[src/rtl/cu_fsm.sv]
// Multicycle control sequencer: IF/ID/ALU/MEM/RB stepping with fetch handshake,
// memory timeout, interrupt acknowledge, halt and retired-instruction counter.
// Optional: define CU_FAST_PATH_EN to route non-memory instructions ALU -> RB.
module cu_fsm #(
  parameter int unsigned MEM_WAIT_MAX = 15,
  parameter int unsigned CNT_W        = 32
) (
  input  logic             clk,
  input  logic             rst,
  input  logic [5:0]       opcode,
  input  logic             ins_valid,
  input  logic             mem_ready,
  input  logic             int_ack,
  output logic             IF_en,
  output logic             ID_en,
  output logic             ALU_en,
  output logic             MEM_en,
  output logic             RB_BR_en,
  output logic             reg_read,
  output logic             reg_write,
  output logic [4:0]       alu_opcode,
  output logic [2:0]       branch_opcode,
  output logic [1:0]       mem_read,
  output logic [1:0]       mem_write,
  output logic [1:0]       RB_mux_opcode,
  output logic             interrupt,
  output logic             illegal,
  output logic             bus_error,
  output logic             halted,
  output logic [CNT_W-1:0] instr_count
);

  typedef enum logic [2:0] {
    S_IF, S_ID, S_ALU, S_MEM, S_RB, S_INT, S_HALT
  } state_t;

  localparam logic [7:0] WAIT_LAST = 8'(MEM_WAIT_MAX - 1);

  state_t           r_state;
  state_t           w_next;
  logic [5:0]       r_ir;
  logic [7:0]       r_wait;
  logic             r_if_en, r_id_en, r_alu_en, r_mem_en, r_rb_en;
  logic             r_reg_read, r_reg_write;
  logic [4:0]       r_alu_op;
  logic [2:0]       r_br_op;
  logic [1:0]       r_mem_read, r_mem_write, r_rb_mux;
  logic             r_interrupt, r_illegal, r_bus_error, r_halted;
  logic [CNT_W-1:0] r_count;

  logic       w_hlt, w_mtc, w_imm, w_beq, w_blt, w_branch;
  logic       w_load, w_store, w_mem, w_alu_cls, w_invalid, w_writes;
  logic       w_skip_mem, w_timeout, w_retire;
  logic [1:0] w_acc, w_rb_mux;
  logic [4:0] w_alu_op;
  logic [2:0] w_br_op;

  // Decode always looks at ir, so opcode activity outside IF has no effect.
  always_comb begin
    w_hlt     = (r_ir == 6'b000000);
    w_mtc     = (r_ir == 6'b100000);
    w_imm     = (r_ir == 6'b010000) || (r_ir == 6'b010001);
    w_beq     = (r_ir == 6'b011110);
    w_blt     = (r_ir == 6'b011111);
    w_branch  = (r_ir[5:2] == 4'b0111);
    w_load    = (r_ir == 6'b011000) || (r_ir == 6'b011010);
    w_store   = (r_ir == 6'b011001) || (r_ir == 6'b011011);
    w_mem     = w_load || w_store;
    w_alu_cls = (r_ir[5:3] < 3'b011) && !w_hlt && !w_imm;
    w_invalid = !(w_hlt || w_mtc || w_imm || w_branch || w_mem || w_alu_cls) ||
                (r_ir == 6'b111111);
    w_writes  = w_load || w_imm || w_alu_cls;
    w_acc     = r_ir[1] ? 2'b01 : 2'b11;

    w_rb_mux = 2'b00;
    if (w_load)         w_rb_mux = 2'b01;
    else if (w_imm)     w_rb_mux = 2'b11;
    else if (w_alu_cls) w_rb_mux = 2'b10;

    w_alu_op = 5'b00000;
    if (w_beq)          w_alu_op = 5'b00010;
    else if (w_blt)     w_alu_op = 5'b01111;
    else if (w_mem)     w_alu_op = 5'b10010;
    else if (w_alu_cls) w_alu_op = r_ir[4:0];

    w_br_op = 3'b011;
    if (w_hlt)          w_br_op = 3'b000;
    else if (w_branch)  w_br_op = {1'b1, r_ir[1:0]};

`ifdef CU_FAST_PATH_EN
    w_skip_mem = !w_mem;
`else
    w_skip_mem = 1'b0;
`endif

    // Ready on the last allowed wait cycle takes precedence over the timeout.
    w_timeout = w_mem && !mem_ready && (r_wait == WAIT_LAST);

    w_next = r_state;
    case (r_state)
      S_IF:    if (ins_valid) w_next = S_ID;
      S_ID: begin
        if (w_invalid)  w_next = S_IF;
        else if (w_mtc) w_next = S_INT;
        else            w_next = S_ALU;
      end
      S_ALU: begin
        if (w_hlt)           w_next = S_HALT;
        else if (w_skip_mem) w_next = S_RB;
        else                 w_next = S_MEM;
      end
      S_MEM: begin
        if (!w_mem || mem_ready) w_next = S_RB;
        else if (w_timeout)      w_next = S_IF;
      end
      S_RB:    w_next = S_IF;
      S_INT:   if (int_ack) w_next = S_IF;
      S_HALT:  w_next = S_HALT;
      default: w_next = S_IF;
    endcase

    w_retire = (r_state == S_RB) || ((r_state == S_INT) && int_ack) ||
               ((r_state == S_ALU) && w_hlt);
  end

  // Outputs are registered on the edge that enters a state, so they describe
  // the state currently held; the entry-to-RB and entry-to-IF blocks at the
  // end override the per-state assignments made on the same edge.
  always_ff @(posedge clk) begin
    if (rst) begin
      r_state     <= S_IF;
      r_ir        <= '0;
      r_wait      <= '0;
      r_if_en     <= 1'b1;
      r_id_en     <= 1'b0;
      r_alu_en    <= 1'b0;
      r_mem_en    <= 1'b0;
      r_rb_en     <= 1'b0;
      r_reg_read  <= 1'b0;
      r_reg_write <= 1'b0;
      r_alu_op    <= '0;
      r_br_op     <= 3'b011;
      r_mem_read  <= '0;
      r_mem_write <= '0;
      r_rb_mux    <= '0;
      r_interrupt <= 1'b0;
      r_illegal   <= 1'b0;
      r_bus_error <= 1'b0;
      r_halted    <= 1'b0;
      r_count     <= '0;
    end else begin
      r_state     <= w_next;
      r_if_en     <= (w_next == S_IF);
      r_id_en     <= (w_next == S_ID);
      r_alu_en    <= (w_next == S_ALU);
      r_mem_en    <= (w_next == S_MEM);
      r_rb_en     <= (w_next == S_RB);
      r_illegal   <= 1'b0;
      r_bus_error <= 1'b0;
      if (w_retire) r_count <= r_count + CNT_W'(1);

      case (r_state)
        S_IF: if (ins_valid) r_ir <= opcode;
        S_ID: begin
          if (w_invalid) begin
            r_illegal <= 1'b1;
          end else if (w_mtc) begin
            r_interrupt <= 1'b1;
          end else begin
            r_reg_read <= !w_hlt;
            r_alu_op   <= w_alu_op;
            r_br_op    <= w_br_op;
          end
        end
        S_ALU: begin
          if (w_hlt) begin
            r_halted <= 1'b1;
          end else if (!w_skip_mem) begin
            r_wait      <= '0;
            r_mem_read  <= w_load  ? w_acc : 2'b00;
            r_mem_write <= w_store ? w_acc : 2'b00;
          end
        end
        S_MEM: begin
          if (w_timeout)                  r_bus_error <= 1'b1;
          else if (w_mem && !mem_ready)   r_wait <= r_wait + 8'd1;
        end
        default: ;
      endcase

      if ((w_next == S_RB) && (r_state != S_RB)) begin
        r_mem_read  <= '0;
        r_mem_write <= '0;
        if (w_writes) begin
          r_reg_read  <= 1'b0;
          r_reg_write <= 1'b1;
          r_rb_mux    <= w_rb_mux;
        end
      end

      if ((w_next == S_IF) && (r_state != S_IF)) begin
        r_reg_read  <= 1'b0;
        r_reg_write <= 1'b0;
        r_alu_op    <= '0;
        r_br_op     <= 3'b011;
        r_mem_read  <= '0;
        r_mem_write <= '0;
        r_rb_mux    <= '0;
        r_interrupt <= 1'b0;
      end
    end
  end

  assign IF_en         = r_if_en;
  assign ID_en         = r_id_en;
  assign ALU_en        = r_alu_en;
  assign MEM_en        = r_mem_en;
  assign RB_BR_en      = r_rb_en;
  assign reg_read      = r_reg_read;
  assign reg_write     = r_reg_write;
  assign alu_opcode    = r_alu_op;
  assign branch_opcode = r_br_op;
  assign mem_read      = r_mem_read;
  assign mem_write     = r_mem_write;
  assign RB_mux_opcode = r_rb_mux;
  assign interrupt     = r_interrupt;
  assign illegal       = r_illegal;
  assign bus_error     = r_bus_error;
  assign halted        = r_halted;
  assign instr_count   = r_count;

endmodule

[config.mk]
export PLATFORM = asap7
export DESIGN_NAME = cu_fsm
export DESIGN_NICKNAME = d
export VERILOG_FILES = /design/src/rtl/cu_fsm.sv
export SDC_FILE = /design/constraint.sdc
export NUM_CORES = 1
export LEC_CHECK = 0
export CORE_ASPECT_RATIO = 0.5
export CORE_MARGIN = 1
export CORE_UTILIZATION = 45
export CORNER = WC
export CTS_BUF_LIST = BUFx4_ASAP7_75t_R
export CTS_CLUSTER_DIAMETER = 30
export CTS_CLUSTER_SIZE = 24
export DETAILED_ROUTE_END_ITERATION = 12
export DONT_BUFFER_PORTS = 1
export PLACE_DENSITY_LB_ADDON = 0.25
export SETUP_SLACK_MARGIN = 20.0
export SLEW_MARGIN = 40
export SYNTH_ARGS = -nofsm -noshare
export SYNTH_HDL_FRONTEND = slang
export SYNTH_SLANG_ARGS = --single-unit
[constraint.sdc]
# times in ps, capacitances in fF
create_clock -name clk -period 655 [get_ports clk]
set_input_delay 32.75 -clock clk [delete_from_list [all_inputs] [get_ports clk]]
set_output_delay 32.75 -clock clk [all_outputs]
set_load 0.5 [all_outputs]
==> impl_metrics.toml <==
[run_status]
run_status = "finished clean"

[timing]
worstMarginPinSlew_ps = 170.1
fmax_ghz = 1.754
rsz0062_at_grt = "false"
hold_violations = 0
fin_crit_sh = 0.8704
fin_worst_skew_ps = 7.440
tns_ps = 0
setup_viol = 0
relSlewSlack = 0.4686
whs_ps = 5.089
drv_slew = 0
final.min_clock_period_ps = 570.1

[cells_and_area]
drive_above_1_share = 0.2594
finalInstanceArea_um2 = 57.27
final_cell_mix = "INVx1 (77), DFFHQNx1 (74), OR3x1 (34)"
fin_util = 0.4888
layout.nets = 457
area_delta_synth_final_pct = 5.591
final_common_cell = "INVx1"
n_antenna_cell = 0

[power]
p_per_area_nw_per_um2 = 3820
leakagePower_nw = 724.3
ir_worst_vdd_mv = 0.9821

[yosys]
ys_ff_latch = 74
yosysUniqueCellTypes = 34
ys.flop_type = "DFFHQNx1"
yosys.area_share.xor_xnor = 0.06183
syn_area_um2 = 54.24
yosys.area_share.simple = 0.3008
synth_comb_area_leader = "simple AND/OR/NAND/NOR gates"
syn_inst = 432
synthAdderAreaFrac = 0.002419
synth_warnings = 1
synth_seq_area_share = 0.3978
synth_compound_area_frac = 0.1395
syn_avg_cell_area_um2 = 0.1256
synthesis.nets = 443
async_flop_share = 0

[drt]
routed_wl_um = 981
drc = 0
ant_nets = 0
drt_iter0_markers = 94
viasPerCell = 6.945
num_vias = 3521
wl_per_cell_um = 1.935
first_pass_iters = 4

[placed_design]
port_buffers = 0
post-dp-hpwl_um = 712.8
postPlaceCellArea_um2 = 54.44
gp_congestion = 0.5444

[flow_run]
drv_cap = 0

[die]
die_area_um2 = 171.1
num_rows = 28
coreArea_um2 = 117.2
start_util = 0.4629
die_h_um = 9.763
die_w_um = 17.53
ios = 68

[clock_network]
cts-buffers-inserted = 9
h-tree-depth = 3
root_buffer = "BUFx4"
path_clk_slew_ps = 38
clk_latency_ps = 93
cts.path.max_buffers = 2
cts_setup_buffers = 0
clock-sinks = 74
cts_tree = "built"

[worst_setup_path]
worstSetupEndpointType = "flip-flop"
cpMostUsedCell = "OR3x1"
cp-start-kind = "flip-flop"
worstPathRequired_ps = 724
setup.worst_path.start = "r_ir[2]"
cpPeakStageDelay_ps = 112
crit_type = "flip-flop to flip-flop"
crit_chain = "INVx1 > OR5x1 > OR3x1 > AND3x1 > OR3x1 > OR4x1 > AOI221x1"
cp_data_arrival_time_ps = 639
r2r_start = "r_ir[2]"
critPathSlowestCell = "DFFHQNx1"
worstPathMaxFanout = 6

[min_path]
hold_start = "ins_valid"
hold_path_class = "primary input to flip-flop"

[grt]
gr-total-overflow = 0
grt_pass1_vias = 3278
grt_max_degree = 46
grt.total_usage = 0.07175
grt_first_pass_wirelength_um = 1579
-- cells by family (layout without fill, tap and decap cells) --
logic type | after synthesis | count (layout)
adders and majority gates | 1 | 1
AOI/OAI and AO/OA | 64 | 64
DFF | 74 | 74
xor gates and xnor gates | 20 | 20
and+or+nand+nor | 172 | 172
buffers and inverters | 101 | 120
-- synth_stat cells, types with 10 or more instances --
| cell type | count | area share |
|---|---|---|
| BUFx2 | 19 | 0.026 |
| OR4x1 | 17 | 0.032 |
| XNOR2x1 | 10 | 0.032 |
| OR3x1 | 34 | 0.055 |
| OAI21x1 | 12 | 0.026 |
| DFFHQNx1 | 74 | 0.40 |
| INVx1 | 78 | 0.063 |
| AOI21x1 | 10 | 0.022 |
| AND3x1 | 24 | 0.039 |
| NAND2x1 | 17 | 0.027 |
| AND2x2 | 29 | 0.047 |
| NOR2x1 | 21 | 0.034 |
| AO21x1 | 14 | 0.023 |
-- layout make-up --
cell class	instances	area, um2
clock buffers	9	0.9185
clock inverters	7	0.4520
fillers	604	59.89
inverters	79	3.499
multi-input cells	257	27.37
flip-flops and latches	74	21.58
well taps	56	1.633
repair buffers	25	1.823
-- power by group --
part | switching [mW] | internal [mW] | total, mW
registers | 0.00427 | 0.113 | 0.118
clock network | 0.0371 | 0.0220 | 0.0591
logic | 0.0236 | 0.0177 | 0.0417
total | 0.0649 | 0.153 | 0.219
-- worst paths after layout --
kind / to / slack, ps / cells past startpoint
worst max-delay path: r_wait[3] / 85 / 7
worst min-delay path: ID_en / 5 / 3
worst max register to register: r_wait[3] / 85 / 7
worst min register to register: reg_write / 79 / 1
-- critical path, delay by kind of cell (launching register included) --
| family | cells | cell delay [ps] |
|---|---|---|
| compound gates | 1 | 26 |
| simple gates | 5 | 362 |
| buf+inv | 1 | 44 |
| flops | 1 | 112 |
-- timing repair --
item	CTS	global route
hold endpoints to repair	26	0
gates resized for setup	0	0
hold buffers	20	0
endpoints found under the setup margin	0	0
-- sequential cells by signal, summed over array words and instances, names as in the netlist, 2 cells and up --
register / count
RB_mux_opcode: 2
r_state: 3
r_ir: 6
instr_count: 32
r_wait: 8
branch_opcode: 3
mem_write: 2
mem_read: 2
alu_opcode: 5
-- routing by layer --
metal / wire length [um] / track usage / vias to the layer above / share of wire
M6: 0 / 0 / 0 / 0
M4: 91 / 0.03289 / 52 / 0.093
M1: - / - / 1433 / -
M3: 434 / 0.1298 / 176 / 0.44
M2: 417 / 0.1704 / 1860 / 0.43
M5: 36 / 0.01894 / 0 / 0.037
M7: 0 / 0 / - / 0
-- metrics by stage --
step	total power [mW]	setup slack, ps	std cells
4_1_cts	0.2200	89.71	507
3_3_place_gp	0.1611	102.6	471
6_report	0.2188	84.88	507
2_1_floorplan	0.1599	123.2	432
5_1_grt	0.2257	71.82	507
3_5_place_dp	0.1610	95.70	471
(Power assumes the default switching activity.)
